<file path="src/rtl/program_loader_pkg.sv">
// Shared definitions for the serial program loader: FSM states, frame constants
// and small helpers used by the loader and its timeout sub-block.
package program_loader_pkg;

    typedef enum logic [3:0] {
        ST_IDLE   = 4'd0,
        ST_LEN_HI = 4'd1,
        ST_LEN_LO = 4'd2,
        ST_OPC_HI = 4'd3,
        ST_OPC_LO = 4'd4,
        ST_OPR_HI = 4'd5,
        ST_OPR_LO = 4'd6,
        ST_WRITE  = 4'd7,
        ST_CHECK  = 4'd8,
        ST_DONE   = 4'd9,
        ST_ERROR  = 4'd10
    } state_e;

    localparam logic [7:0] MAGIC_DEFAULT = 8'hA5;
    localparam int         RECORD_BYTES  = 4;
    localparam int         PARTIAL_BITS  = (RECORD_BYTES - 1) * 8;

    function automatic logic [7:0] chk_update(input logic [7:0] acc, input logic [7:0] b);
        return acc ^ b;
    endfunction

    // States in which a silent sender is treated as a stalled frame.
    function automatic logic is_timed(input state_e s);
        case (s)
            ST_LEN_HI, ST_LEN_LO, ST_OPC_HI, ST_OPC_LO,
            ST_OPR_HI, ST_OPR_LO, ST_CHECK: return 1'b1;
            default:                        return 1'b0;
        endcase
    endfunction

endpackage

</file>
<file path="src/rtl/loader_timeout.sv">
// Idle-cycle counter: cleared on demand, advances while enabled, and flags
// expiry on the cycle that would bring the count up to TIMEOUT.
module loader_timeout #(
    parameter int TIMEOUT = 1000
) (
    input  logic i_clk,
    input  logic i_rst_n,
    input  logic i_clear,
    input  logic i_enable,
    output logic o_expired
);

    localparam int            CW   = $clog2(TIMEOUT + 1);
    localparam logic [CW-1:0] LAST = CW'(TIMEOUT - 1);

    logic [CW-1:0] r_count;

    // Idle-cycle count register.
    always_ff @(posedge i_clk or negedge i_rst_n) begin
        if (!i_rst_n) begin
            r_count <= '0;
        end else if (i_clear) begin
            r_count <= '0;
        end else if (i_enable) begin
            r_count <= r_count + CW'(1);
        end else begin
            r_count <= r_count;
        end
    end

    assign o_expired = i_enable && !i_clear && (r_count >= LAST);

endmodule

</file>
<file path="src/rtl/program_loader.sv">
// Receives a framed program over a byte stream, writes each record to
// instruction memory and releases the CPU only when the frame checksum is good.
module program_loader
    import program_loader_pkg::*;
#(
    parameter logic [7:0] MAGIC   = MAGIC_DEFAULT,
    parameter int         TIMEOUT = 1000
) (
    input  logic        clk,
    input  logic        reset,
    input  logic [7:0]  rx_data,
    input  logic        rx_valid,
    output logic        rx_ready,
    output logic        mem_we,
    input  logic        mem_ready,
    output logic [15:0] mem_addr,
    output logic [15:0] mem_opcode,
    output logic [15:0] mem_operand,
    output logic        cpu_reset,
    output logic        done,
    output logic        error
);

    state_e                  r_state, w_state_next, w_hold_state;
    logic [7:0]              r_chk, w_chk_next;
    logic [15:0]             r_remaining, w_remaining_next;
    logic [PARTIAL_BITS-1:0] r_rec, w_rec_next;
    logic                    r_mem_we, w_mem_we_next;
    logic [15:0]             r_addr, w_addr_next;
    logic [15:0]             r_opcode, w_opcode_next;
    logic [15:0]             r_operand, w_operand_next;
    logic                    r_cpu_reset, w_cpu_reset_next;
    logic                    r_done, w_done_next;
    logic                    r_error, w_error_next, w_hold_error;

    logic                    w_accept;
    logic                    w_timed;
    logic                    w_tmo_clear;
    logic                    w_expired;
    logic [15:0]             w_len;
    logic [RECORD_BYTES*8-1:0] w_rec_full;

    assign w_accept     = rx_valid && (r_state != ST_WRITE);
    assign w_timed      = is_timed(r_state);
    assign w_tmo_clear  = w_accept || !w_timed;
    assign w_len        = {r_remaining[15:8], rx_data};
    assign w_rec_full   = {r_rec, rx_data};
    // A silent cycle in a timed state either holds position or aborts the frame.
    assign w_hold_state = w_expired ? ST_ERROR : r_state;
    assign w_hold_error = w_expired | r_error;

    loader_timeout #(
        .TIMEOUT (TIMEOUT)
    ) u_timeout (
        .i_clk     (clk),
        .i_rst_n   (reset),
        .i_clear   (w_tmo_clear),
        .i_enable  (w_timed),
        .o_expired (w_expired)
    );

    // Frame-parsing next-state and datapath update.
    always_comb begin
        w_state_next     = r_state;
        w_chk_next       = r_chk;
        w_remaining_next = r_remaining;
        w_rec_next       = r_rec;
        w_mem_we_next    = r_mem_we;
        w_addr_next      = r_addr;
        w_opcode_next    = r_opcode;
        w_operand_next   = r_operand;
        w_cpu_reset_next = r_cpu_reset;
        w_done_next      = r_done;
        w_error_next     = r_error;

        case (r_state)
            ST_IDLE, ST_DONE, ST_ERROR: begin
                if (w_accept && (rx_data == MAGIC)) begin
                    w_state_next     = ST_LEN_HI;
                    w_chk_next       = 8'h00;
                    w_addr_next      = 16'h0000;
                    w_cpu_reset_next = 1'b1;
                    w_done_next      = 1'b0;
                    w_error_next     = 1'b0;
                end else begin
                    w_state_next = r_state;
                end
            end
            ST_LEN_HI: begin
                if (w_accept) begin
                    w_state_next     = ST_LEN_LO;
                    w_remaining_next = {rx_data, 8'h00};
                    w_chk_next       = chk_update(r_chk, rx_data);
                end else begin
                    w_state_next = w_hold_state;
                    w_error_next = w_hold_error;
                end
            end
            ST_LEN_LO: begin
                if (w_accept) begin
                    w_state_next     = (w_len == 16'h0000) ? ST_CHECK : ST_OPC_HI;
                    w_remaining_next = w_len;
                    w_chk_next       = chk_update(r_chk, rx_data);
                end else begin
                    w_state_next = w_hold_state;
                    w_error_next = w_hold_error;
                end
            end
            ST_OPC_HI, ST_OPC_LO, ST_OPR_HI: begin
                if (w_accept) begin
                    w_state_next = state_e'(r_state + 4'd1);
                    w_rec_next   = w_rec_full[PARTIAL_BITS-1:0];
                    w_chk_next   = chk_update(r_chk, rx_data);
                end else begin
                    w_state_next = w_hold_state;
                    w_error_next = w_hold_error;
                end
            end
            ST_OPR_LO: begin
                if (w_accept) begin
                    w_state_next   = ST_WRITE;
                    w_mem_we_next  = 1'b1;
                    w_opcode_next  = w_rec_full[31:16];
                    w_operand_next = w_rec_full[15:0];
                    w_chk_next     = chk_update(r_chk, rx_data);
                end else begin
                    w_state_next = w_hold_state;
                    w_error_next = w_hold_error;
                end
            end
            ST_WRITE: begin
                if (r_mem_we && mem_ready) begin
                    w_mem_we_next    = 1'b0;
                    w_addr_next      = r_addr + 16'd1;
                    w_remaining_next = r_remaining - 16'd1;
                    w_state_next     = (r_remaining == 16'd1) ? ST_CHECK : ST_OPC_HI;
                end else begin
                    w_state_next = ST_WRITE;
                end
            end
            ST_CHECK: begin
                if (w_accept) begin
                    if (rx_data == r_chk) begin
                        w_state_next     = ST_DONE;
                        w_done_next      = 1'b1;
                        w_cpu_reset_next = 1'b0;
                    end else begin
                        w_state_next = ST_ERROR;
                        w_error_next = 1'b1;
                    end
                end else begin
                    w_state_next = w_hold_state;
                    w_error_next = w_hold_error;
                end
            end
            default: begin
                w_state_next = ST_IDLE;
            end
        endcase
    end

    // State and output registers.
    always_ff @(posedge clk or negedge reset) begin
        if (!reset) begin
            r_state     <= ST_IDLE;
            r_chk       <= 8'h00;
            r_remaining <= 16'h0000;
            r_rec       <= '0;
            r_mem_we    <= 1'b0;
            r_addr      <= 16'h0000;
            r_opcode    <= 16'h0000;
            r_operand   <= 16'h0000;
            r_cpu_reset <= 1'b1;
            r_done      <= 1'b0;
            r_error     <= 1'b0;
        end else begin
            r_state     <= w_state_next;
            r_chk       <= w_chk_next;
            r_remaining <= w_remaining_next;
            r_rec       <= w_rec_next;
            r_mem_we    <= w_mem_we_next;
            r_addr      <= w_addr_next;
            r_opcode    <= w_opcode_next;
            r_operand   <= w_operand_next;
            r_cpu_reset <= w_cpu_reset_next;
            r_done      <= w_done_next;
            r_error     <= w_error_next;
        end
    end

    assign rx_ready    = (r_state != ST_WRITE);
    assign mem_we      = r_mem_we;
    assign mem_addr    = r_addr;
    assign mem_opcode  = r_opcode;
    assign mem_operand = r_operand;
    assign cpu_reset   = r_cpu_reset;
    assign done        = r_done;
    assign error       = r_error;

endmodule

</file>
<file path="config.mk">
export PLATFORM = ihp-sg13g2
export DESIGN_NAME = program_loader
export DESIGN_NICKNAME = d
export VERILOG_FILES = /design/src/rtl/program_loader_pkg.sv /design/src/rtl/loader_timeout.sv /design/src/rtl/program_loader.sv
export SDC_FILE = /design/constraint.sdc
export NUM_CORES = 1
export LEC_CHECK = 0
export BUFFER_PORTS_ARGS = -buffer_cell sg13g2_buf_2
export CORE_MARGIN = 24
export CORE_UTILIZATION = 30
export DETAILED_ROUTE_END_ITERATION = 16
export SYNTH_ARGS = -nofsm -noshare
export SYNTH_HDL_FRONTEND = slang
export SYNTH_SLANG_ARGS = --single-unit
</file>
<file path="constraint.sdc">
create_clock -name clk -period 1.4 [get_ports clk]
set_input_delay 0.07 -clock clk [delete_from_list [all_inputs] [get_ports clk]]
set_output_delay 0.07 -clock clk [all_outputs]
set_load 0.01 [all_outputs]
</file>
==> results of run 1 <==
==> registers in the layout, summed over array words and instances (netlist names) <==
signal,flops
u_timeout.r_count,10
r_rec,24
mem_opcode,16
mem_operand,16
error,1
r_remaining,16
r_chk,8
mem_addr,16
r_state,4
mem_we,1
cpu_reset,1
done,1
==> critical path, cell delays in order (launching register included) <==
cell,delay [ps]
dfrbpq_1,230
xor2_1,130
o21ai_1,160
and4_1,230
o21ai_1,120
buf_4,120
or3_1,150
a21oi_1,80
==> layout by cell type (no fill, tap or decap), drive strengths merged <==
master         n
a21o           8
nor3           8
a21oi         23
nand4         13
dlygate4sd3    2
nand3         12
xnor2         12
nor2          54
or2            5
a22oi         17
nand3b         1
nor2b          7
nand2b        19
nand2         28
and3           2
or4            2
xor2           9
inv           33
a221oi         4
o21ai         65
and4           3
buf          212
nor4           9
or3           10
and2          12
dfrbpq       114
mux2          58
==> kinds of logic after synthesis <==
group / Yosys count
AND/OR/NAND/NOR: 185
flip-flops: 114
multiplexers: 58
AO/OA/AOI/OAI: 117
XOR/XNOR: 21
buffers and inverters: 60
==> area by class of cell <==
| type | count | area [um^2] | area share [%] |
|---|---|---|---|
| Sequential cell | 114 | 5590 | 43.46 |
| Multi-Input combinational cell | 381 | 4180 | 32.50 |
| Clock buffer | 49 | 1504 | 11.69 |
| Timing Repair Buffer | 165 | 1404 | 10.92 |
| Inverter | 19 | 108.9 | 0.8463 |
| Clock inverter | 14 | 76.20 | 0.5924 |
==> how the worst max path moves through the flow <==
| stage | start | endpoint | slack [ps] | cells past startpoint |
|---|---|---|---|---|
| after floorplan | r_state[1] | mem_addr[8] | 130 | 9 |
| after global placement | r_state[3] | error | 80 | 7 |
| after detailed placement | r_state[1] | mem_addr[7] | 60 | 7 |
| after CTS | r_state[3] | rx_ready | 8 | 6 |
| after global routing | r_state[2] | r_chk[2] | 7 | 8 |
| final | r_state[3] | mem_addr[6] | 70 | 7 |
==> stage by stage <==
| stage | worst slack (ps) | instances |
|---|---|---|
| 6_report | 70.73 | 742 |
| 5_1_grt | 7.420 | 742 |
| 4_1_cts | 7.628 | 741 |
| 3_5_place_dp | 60.20 | 676 |
| 3_3_place_gp | 80.57 | 676 |
| 2_1_floorplan | 129.2 | 555 |
==> layer usage <==
metal,vias to the layer above,part of all wire [%]
Metal5,-,0.091
Metal1,2391,-
Metal2,2054,53
Metal4,2,1.8
Metal3,66,45
==> repair_timing <==
action                                 4_1_cts  5_1_grt
resized for setup                            1        7
endpoints found under the hold margin        4        0
pin swaps                                    0        3
hold buffers                                 2        0
setup buffers                                0        1
setup endpoints to repair                    1       15
cloned                                       0        0
==> power by group <==
| group | switching (W) | internal (W) |
|---|---|---|
| clock network | 0.00131 | 0.00341 |
| registers | 0.000559 | 0.00614 |
| logic | 0.00161 | 0.00159 |
==> results.sh, run 1 <==
export IMPL_status="complete, but fails checks"
export IMPL_violations="fanout limit"
export IMPL_rsz0062_at_grt="no"
export IMPL_die_area_um2=54370
export IMPL_fillerInstances=2064
export IMPL_drt_first_pass_iters=4
export IMPL_synth_seq_cells=114
export IMPL_start_kind="flop"
export IMPL_wl_metal3_um=8985
export IMPL_max_cap_viol_count=0
export IMPL_tightest_slew_ps=282.2
export IMPL_hold_depth=3
export IMPL_r2r_end="mem_addr[6]"
export IMPL_drive_gt1_share_pct=20.08
export IMPL_num_vias=4513
export IMPL_io_pins=65
export IMPL_finalSetupViolCount=0
export IMPL_drc_errors=0
export IMPL_globalRouteOverflowTotal=0
export IMPL_cts_made_buffers=49
export IMPL_design_area_um2=12860
export IMPL_synth_warnings=1
export IMPL_ys_types=34
export IMPL_netlist_area_um2=10290
export IMPL_fin_hold_ws_ps=52.84
export IMPL_path_clk_slew_ps=30
export IMPL_yosysMostFrequentCell="dfrbpq_1"
export IMPL_place_gp_congestion=0.5112
export IMPL_placed_area_um2=11220
export IMPL_cts_buffer_depth=3
export IMPL_rows=48
export IMPL_ff2ff_path_depth=7
export IMPL_yosysTopAreaCell="dfrbpq_1"
export IMPL_io_buffers=64
export IMPL_slew_headroom_pct=88.74
export IMPL_syn2layout_area_growth_pct=25.07
export IMPL_n_tap_cell=0
export IMPL_hpwl_um=14900
export IMPL_wl_metal2_um=10450
export IMPL_syn_area_per_cell_um2=18.53
export IMPL_busiest_layer="Metal2"
export IMPL_finalPower_w=0.01461
export IMPL_synth_xor_area_share_pct=2.964
export IMPL_wire_per_inst_um=26.70
export IMPL_setup_worst_path_end_class="flop"
export IMPL_start_util_pct=30.68
export IMPL_drv_fanout=1
export IMPL_hold_class="input port to flop"
export IMPL_fmax_mhz=752.3
export IMPL_antenna_cells=0
export IMPL_p_leak_nw=1383
export IMPL_dr_wl_metal4_um=357
export IMPL_cts_sinks=114
export IMPL_die_w_um=233.2
export IMPL_num_nets_final=742
export IMPL_synth_top_area_share_pct=54.30
export IMPL_syn_nets=567
export IMPL_hold_viol=0
export IMPL_fin_crit_sh_pct=94.95
export IMPL_via_per_inst=6.082
export IMPL_timing_rr_start="r_state[3]"
export IMPL_grtUsagemetal4_pct=0
export IMPL_synthMuxAreaShare_pct=10.23
export IMPL_utilization_pct=38.37
export IMPL_seq_area_frac_synth_pct=54.30
export IMPL_fin_crit_ps=1329
export IMPL_use_metal3_pct=7.924
export IMPL_synth_comb_area_leader="simple AND/OR/NAND/NOR gates"
export IMPL_worstPathRequired_ps=1650
export IMPL_hold_start="rx_data[4]"
export IMPL_synth_main_ff_cell="dfrbpq_1"
export IMPL_cts_tree="built"
export IMPL_routed_wl_um=19820
export IMPL_synth_compound_area_share_pct=11.16
export IMPL_synthSimpleGateAreaFrac_pct=16.18
export IMPL_grt_pass1_wl_um=30850
export IMPL_min_to="r_rec[4]"
export IMPL_cts_max_level=5
export IMPL_antenna_found_initial=0
export IMPL_antenna_left=0
export IMPL_worstPathMaxFanout=8
export IMPL_final_max_slew_violation_count=0
export IMPL_first_iter_violations=232
export IMPL_synth_area_leaders="dfrbpq_1 (54%), mux2_1 (10%), o21ai_1 (5.7%)"
export IMPL_cts_root_buffer="buf_8"
export IMPL_grt_max_degree=17
export IMPL_peakVddDrop_v=0.03050
export IMPL_insertion_delay_ps=380
export IMPL_grt_usage_pct=4.859
export IMPL_coreArea_um2=33530
export IMPL_grt_pass1_vias=4680
export IMPL_clock_skew_ps=23.90
export IMPL_worstPathArrival_ps=1580
export IMPL_syn_instance_count=555
export IMPL_die_h_um=233.2
export IMPL_worstSetupPathType="flop to flop"
export IMPL_setup_tns_ps=0
export IMPL_reg2reg_slack_ps=70
export IMPL_grt_use_metal2_pct=11.92
export IMPL_p_per_area_nw_per_um2=1136
export IMPL_ys_top_cells_by_count="dfrbpq_1 (114), o21ai_1 (65), mux2_1 (58), nor2_1 (52), nand2_1 (28)"
(Power assumes the default switching activity.)
==> run 2: changes to the inputs <==
ABC_CLOCK_PERIOD_IN_PS = 1400   (was default)
SYNTH_HIERARCHICAL = 1   (was default)
==> results.sh, run 2 <==
export IMPL_status="complete, but fails checks"
export IMPL_violations="fanout limit, setup timing"
export IMPL_num_nets_final=804
export IMPL_clock_skew_ps=10.34
export IMPL_final_cell_mix="dfrbpq_1 (110), buf_1 (90), buf_2 (78)"
export IMPL_final_max_slew_violation_count=0
export IMPL_fmax_mhz=665.3
export IMPL_cts_max_level=5
export IMPL_start_kind="flop"
export IMPL_antenna_cells=0
export IMPL_worstSetupPathType="flop to flop"
export IMPL_worstPathRequired_ps=1640
export IMPL_rsz0062_at_grt="yes"
export IMPL_p_leak_nw=1489
export IMPL_die_area_um2=57780
export IMPL_syn_nets=604
export IMPL_grt_pass1_vias=5142
export IMPL_tightest_slew_ps=275.5
export IMPL_hold_viol=0
export IMPL_hold_class="input port to flop"
export IMPL_antenna_left=0
export IMPL_crit_start="r_state[2]"
export IMPL_syn_area_per_cell_um2=18.75
export IMPL_p_sw_w=0.003860
export IMPL_cts_made_buffers=49
export IMPL_fin_crit_ps=1503
export IMPL_power_frac_comb_pct=26.3
export IMPL_cts_tree="built"
export IMPL_r2r_end="error"
export IMPL_die_h_um=240.4
export IMPL_globalRouteOverflowTotal=0
export IMPL_worstPathMaxFanout=4
export IMPL_netlist_area_um2=11100
export IMPL_start_util_pct=30.60
export IMPL_reg2reg_slack_ps=-100
export IMPL_synth_area_leaders="dfrbpq_1 (50%), mux2_1 (12%), o21ai_1 (2.9%)"
export IMPL_max_cap_viol_count=0
export IMPL_setup_worst_path_end_class="flop"
export IMPL_grt_usage_pct=5.304
export IMPL_timing_rr_start="r_state[2]"
export IMPL_routed_wl_um=22700
export IMPL_n_tap_cell=0
export IMPL_p_per_area_nw_per_um2=1094
export IMPL_post_place_ws_ps=-207.3
export IMPL_syn_instance_count=592
export IMPL_num_vias=4957
export IMPL_final_common_cell="dfrbpq_1"
export IMPL_p_clk_share_pct=30.9
export IMPL_synth_seq_cells=114
export IMPL_cts_root_buffer="buf_8"
export IMPL_finalSetupViolCount=4
export IMPL_largest_reg_flops=24
export IMPL_synth_top_area_share_pct=50.31
export IMPL_slew_headroom_pct=89.01
export IMPL_fillerInstances=2228
export IMPL_drt_first_pass_iters=4
export IMPL_synth_main_ff_cell="dfrbpq_1"
export IMPL_yosysMostFrequentCell="dfrbpq_1"
export IMPL_peakVddDrop_v=0.01026
export IMPL_cts_buffer_depth=3
export IMPL_synth_warnings=4
export IMPL_ys_types=38
export IMPL_path_clk_slew_ps=20
export IMPL_ys_top_cells_by_count="dfrbpq_1 (114), mux2_1 (72), nor2_1 (40), o21ai_1 (36), nand2_1 (26)"
export IMPL_insertion_delay_ps=370
export IMPL_grt_max_degree=17
export IMPL_antenna_found_initial=0
export IMPL_worstPathArrival_ps=1750
export IMPL_io_pins=65
export IMPL_utilization_pct=38.82
export IMPL_sw_frac_of_total_pct=25.05
export IMPL_yosysTopAreaCell="dfrbpq_1"
export IMPL_cp_endpoint="error"
export IMPL_coreArea_um2=36290
export IMPL_grt_pass1_wl_um=35470
export IMPL_p_seq_share_pct=42.8
export IMPL_rows=50
export IMPL_io_buffers=64
export IMPL_ff2ff_path_depth=12
export IMPL_drive_gt1_share_pct=23.88
export IMPL_wire_per_inst_um=28.23
export IMPL_top_register="r_rec"
export IMPL_syn2layout_area_growth_pct=26.88
export IMPL_place_gp_congestion=0.4892
export IMPL_hpwl_um=16760
export IMPL_seq_area_frac_synth_pct=50.31
export IMPL_fin_crit_sh_pct=107.4
export IMPL_p_int_w=0.01155
export IMPL_setup_ws_ps=-103.0
export IMPL_drv_fanout=1
export IMPL_cts_sinks=114
export IMPL_fin_hold_ws_ps=67.96
export IMPL_die_w_um=240.4
export IMPL_via_per_inst=6.165
export IMPL_first_iter_violations=339
export IMPL_drc_errors=0
-- run 2: cell types whose count changed in the layout (fill, tap and decap cells not counted), sizes merged, moves of 7 or more --
cell / before / now
nand2b: 19 / 4
nand3b: 1 / 9
mux2: 58 / 72
nor2: 54 / 47
o21ai: 65 / 36
buf: 212 / 239
nor3: 8 / 23
and2: 12 / 20
a21o: 8 / 19
-- run 2: repair_timing --
item                                    CTS  global route
hold endpoints to repair                 16             0
gates cloned                              0             0
pin swaps                                13             8
setup buffers                             7             2
hold buffers                              8             0
endpoints found under the setup margin   38            67
gates resized for setup                  15            12
-- run 2: logic make-up after synthesis --
logic type / count (synthesis) / synth area share [%]
AND/OR/NAND/NOR: 206 / 18.14
flip-flops: 114 / 50.31
AO/OA/AOI/OAI: 101 / 9.571
buffers and inverters: 73 / 6.815
multiplexers: 72 / 11.77
XOR/XNOR: 26 / 3.399
-- run 2: stage by stage --
step / TNS, ps / cell area [um^2] / power (W) / cells
finish: -355.0 / 14090 / 0.01541 / 804
CTS: -436.3 / 14020 / 0.01542 / 804
floorplan: -1762 / 11300 / 0.009474 / 592
detailed placement: -2150 / 12200 / 0.01049 / 726
global route: -2578 / 14090 / 0.01615 / 804
global placement: -1385 / 12200 / 0.01043 / 726
-- run 2: how the worst min path moves through the flow --
stage | slack (ps) | end | depth (start not counted) | startpoint
floorplan | 170 | cpu_reset | 0 | reset
global placement | 290 | r_remaining[15] | 2 | r_remaining[15]
detailed placement | 300 | r_remaining[11] | 2 | r_remaining[11]
CTS | 50 | mem_addr[1] | 5 | mem_ready
global route | 70 | mem_addr[1] | 5 | mem_ready
finish | 70 | mem_addr[1] | 5 | mem_ready
-- run 2: power by group through the flow --
stage | sequential, W | clock (W) | combinational [W]
3_5_place_dp | 0.00660 | 0 | 0.00389
4_1_cts | 0.00661 | 0.00480 | 0.00401
6_report | 0.00659 | 0.00476 | 0.00406
5_1_grt | 0.00671 | 0.00501 | 0.00443
3_3_place_gp | 0.00660 | 0 | 0.00383
2_1_floorplan | 0.00649 | 0 | 0.00298
-- run 2: routing by layer --
metal | wire length [um] | track usage, % | vias to the layer above
Metal1 | - | - | 2614
Metal4 | 748 | 0.09003 | 0
Metal5 | 0 | 0 | -
Metal3 | 8903 | 7.567 | 101
Metal2 | 13040 | 14.30 | 2242
-- run 2: cell type report --
cell class / count / area [um^2] / area share [%]
multi-input cells: 405 / 4824 / 34.25
flip-flops and latches: 114 / 5592 / 39.70
clock buffers: 49 / 1504 / 10.68
clock inverters: 14 / 76.20 / 0.5410
inverters: 24 / 170.6 / 1.211
repair buffers: 198 / 1920 / 13.63
-- run 2: worst max-delay path: stages (launching register included) --
cell and delay (ps):
dfrbpq_2 210, inv_8 30, o21ai_1 60, a221oi_1 180
buf_1 120, nand2_2 60, nor4_2 170, nand2b_1 120
buf_1 90, nor3_2 90, a221oi_1 50, or3_1 140
a21oi_1 60
==> run 3: changes to the inputs <==
ABC_AREA = 1   (was default)
CELL_PAD_IN_SITES_DETAIL_PLACEMENT = 1   (was default)
CELL_PAD_IN_SITES_GLOBAL_PLACEMENT = 2   (was default)
GPL_ROUTABILITY_DRIVEN = 0   (was default)
PLACE_DENSITY_LB_ADDON = 0.1   (was default)
==> results.sh, run 3 <==
export IMPL_antenna_left=0
export IMPL_peakVddDrop_v=0.01666
export IMPL_syn_instance_count=646
export IMPL_syn_nets=658
export IMPL_utilization_pct=41.94
export IMPL_rows=48
export IMPL_hold_viol=0
export IMPL_final_max_slew_violation_count=0
export IMPL_synth_area_leaders="dfrbpq_1 (54%), nand2_1 (7.6%), o21ai_1 (7.6%)"
export IMPL_cts_tree="built"
export IMPL_design_area_um2=14100
export IMPL_cts_buffer_depth=3
export IMPL_drv_fanout=1
export IMPL_die_h_um=233.3
export IMPL_worstSetupPathType="flop to flop"
export IMPL_grt_max_degree=17
export IMPL_finalPower_w=0.01602
export IMPL_fmax_mhz=629.4
export IMPL_wl_metal3_um=11300
export IMPL_antenna_found_initial=0
export IMPL_fin_crit_ps=1589
export IMPL_status="complete, but fails checks"
export IMPL_dp_cells=822
export IMPL_cts_made_buffers=49
export IMPL_netlist_area_um2=10300
export IMPL_antenna_cells=0
export IMPL_tightest_slew_ps=252.6
export IMPL_synth_seq_cells=114
export IMPL_globalRouteOverflowTotal=0
export IMPL_synth_main_ff_cell="dfrbpq_1"
export IMPL_stdcell_count=925
export IMPL_setup_worst_path_end_class="flop"
export IMPL_num_nets_final=925
export IMPL_max_cap_viol_count=0
export IMPL_cts_max_level=5
export IMPL_seq_area_frac_synth_pct=54.23
export IMPL_routed_wl_um=24620
export IMPL_first_iter_violations=233
export IMPL_grt_pass1_vias=5804
export IMPL_finalSetupViolCount=35
export IMPL_ys_types=32
export IMPL_insertion_delay_ps=380
export IMPL_synth_warnings=4
export IMPL_ys_top_cells_by_count="dfrbpq_1 (114), nand2_1 (108), o21ai_1 (86), inv_1 (63), nor2_1 (57)"
export IMPL_coreArea_um2=33620
export IMPL_io_buffers=64
export IMPL_p_per_area_nw_per_um2=1136
export IMPL_wire_per_inst_um=26.61
export IMPL_syn_area_per_cell_um2=15.94
export IMPL_setup_ws_ps=-188.7
export IMPL_clock_skew_ps=19.85
export IMPL_worstPathRequired_ps=1650
export IMPL_p_leak_nw=1239
export IMPL_die_area_um2=54420
export IMPL_fin_hold_ws_ps=36.17
export IMPL_grt_pass1_wl_um=38740
export IMPL_start_kind="flop"
export IMPL_grt_usage_pct=6.137
export IMPL_placed_area_um2=11820
export IMPL_start_util_pct=30.63
export IMPL_syn2layout_area_growth_pct=36.91
export IMPL_n_tap_cell=0
export IMPL_cts_sinks=114
export IMPL_fin_crit_sh_pct=113.5
export IMPL_hpwl_um=18160
export IMPL_via_per_inst=5.678
export IMPL_dr_wl_metal4_um=360
export IMPL_final_cell_mix="buf_1 (116), dfrbpq_1 (108), nand2_1 (101)"
export IMPL_die_w_um=233.3
export IMPL_yosysTopAreaCell="dfrbpq_1"
export IMPL_io_pins=65
export IMPL_path_clk_slew_ps=20
export IMPL_yosysMostFrequentCell="dfrbpq_1"
export IMPL_synth_top_area_share_pct=54.23
export IMPL_worstPathMaxFanout=5
export IMPL_final_common_cell="buf_1"
export IMPL_hold_class="input port to flop"
export IMPL_top_register="r_rec"
export IMPL_largest_reg_flops=24
export IMPL_wl_metal2_um=12960
export IMPL_drive_gt1_share_pct=26.27
export IMPL_cts_root_buffer="buf_8"
export IMPL_drt_first_pass_iters=4
export IMPL_worstPathArrival_ps=1840
export IMPL_slew_headroom_pct=89.93
export IMPL_rsz0062_at_grt="yes"
export IMPL_drc_errors=0
export IMPL_violations="fanout limit, setup timing"
export IMPL_fillerInstances=2369
export IMPL_num_vias=5252
## run 3: stage by stage
stage	TNS, ps	setup slack (ps)
final	-1528	-188.7
after global routing	-6428	-306.4
after CTS	-259.5	-119.3
after detailed placement	-1113	-158.5
after global placement	-191.2	-86.60
after floorplan	-388.9	-195.0
## run 3: what timing repair did
action / 4_1_cts / 5_1_grt
endpoints found under the hold margin: 11 / 0
setup endpoints to repair: 27 / 73
resized for setup: 19 / 50
pin swaps: 8 / 23
setup buffers: 25 / 19
cloned: 0 / 0
hold buffers: 8 / 0
## run 3: path summary, 6_finish.rpt
path,start,to,slack [ps],cells past startpoint
max in group asynchronous,reset,mem_opcode[3],620,4
worst min register to register,r_rec[5],r_rec[13],290,2
worst max-delay path,r_state[1],r_state[0],-190,16
worst min-delay path,rx_data[5],r_rec[5],40,4
worst max register to register,r_state[1],r_state[0],-190,16
min in group asynchronous,reset,mem_addr[6],330,2
## run 3: critical path, cell delays in order, from the launching register on
cell and delay [ps]:
dfrbpq_2 210, nand2_2 80, nand2b_1 120, o21ai_1 100, nor3_2 90, nand2b_2 40
nand2b_2 90, nand2_2 70, inv_4 30, nand4_1 100, nor2_1 100, inv_1 60
nand3_1 70, nor2_1 60, nor3_2 90, and3_1 130, nor2_1 30
## run 3: where the power goes
group	internal (W)	total [W]	switching [W]
combinational	0.00233	0.00487	0.00254
sequential	0.00601	0.00638	0.000371
clock	0.00341	0.00478	0.00136
## run 3: cell type report
| type | instances | area, um^2 | share of cell area, % |
|---|---|---|---|
| clock buffers | 49 | 1504 | 10.67 |
| clock inverters | 14 | 76.20 | 0.5405 |
| inverters | 70 | 444.5 | 3.153 |
| multi-input cells | 434 | 4075 | 28.90 |
| flip-flops and latches | 114 | 5596 | 39.69 |
| repair buffers | 244 | 2404 | 17.05 |
## run 3: cell families after synthesis
group	synth area share, %
AOI/OAI and AO/OA	12.08
xor gates and xnor gates	1.409
buffers and inverters	7.506
DFF	54.23
muxes	1.586
and+or+nand+nor	23.19
## run 3: routing by layer
metal   track usage (%)  share of wire, %  vias to the layer above
Metal1                -                 -                     2761
Metal2            14.92                53                     2457
Metal3            10.04                46                       34
Metal4          0.09607               1.5                        0
Metal5                0                 0                        -
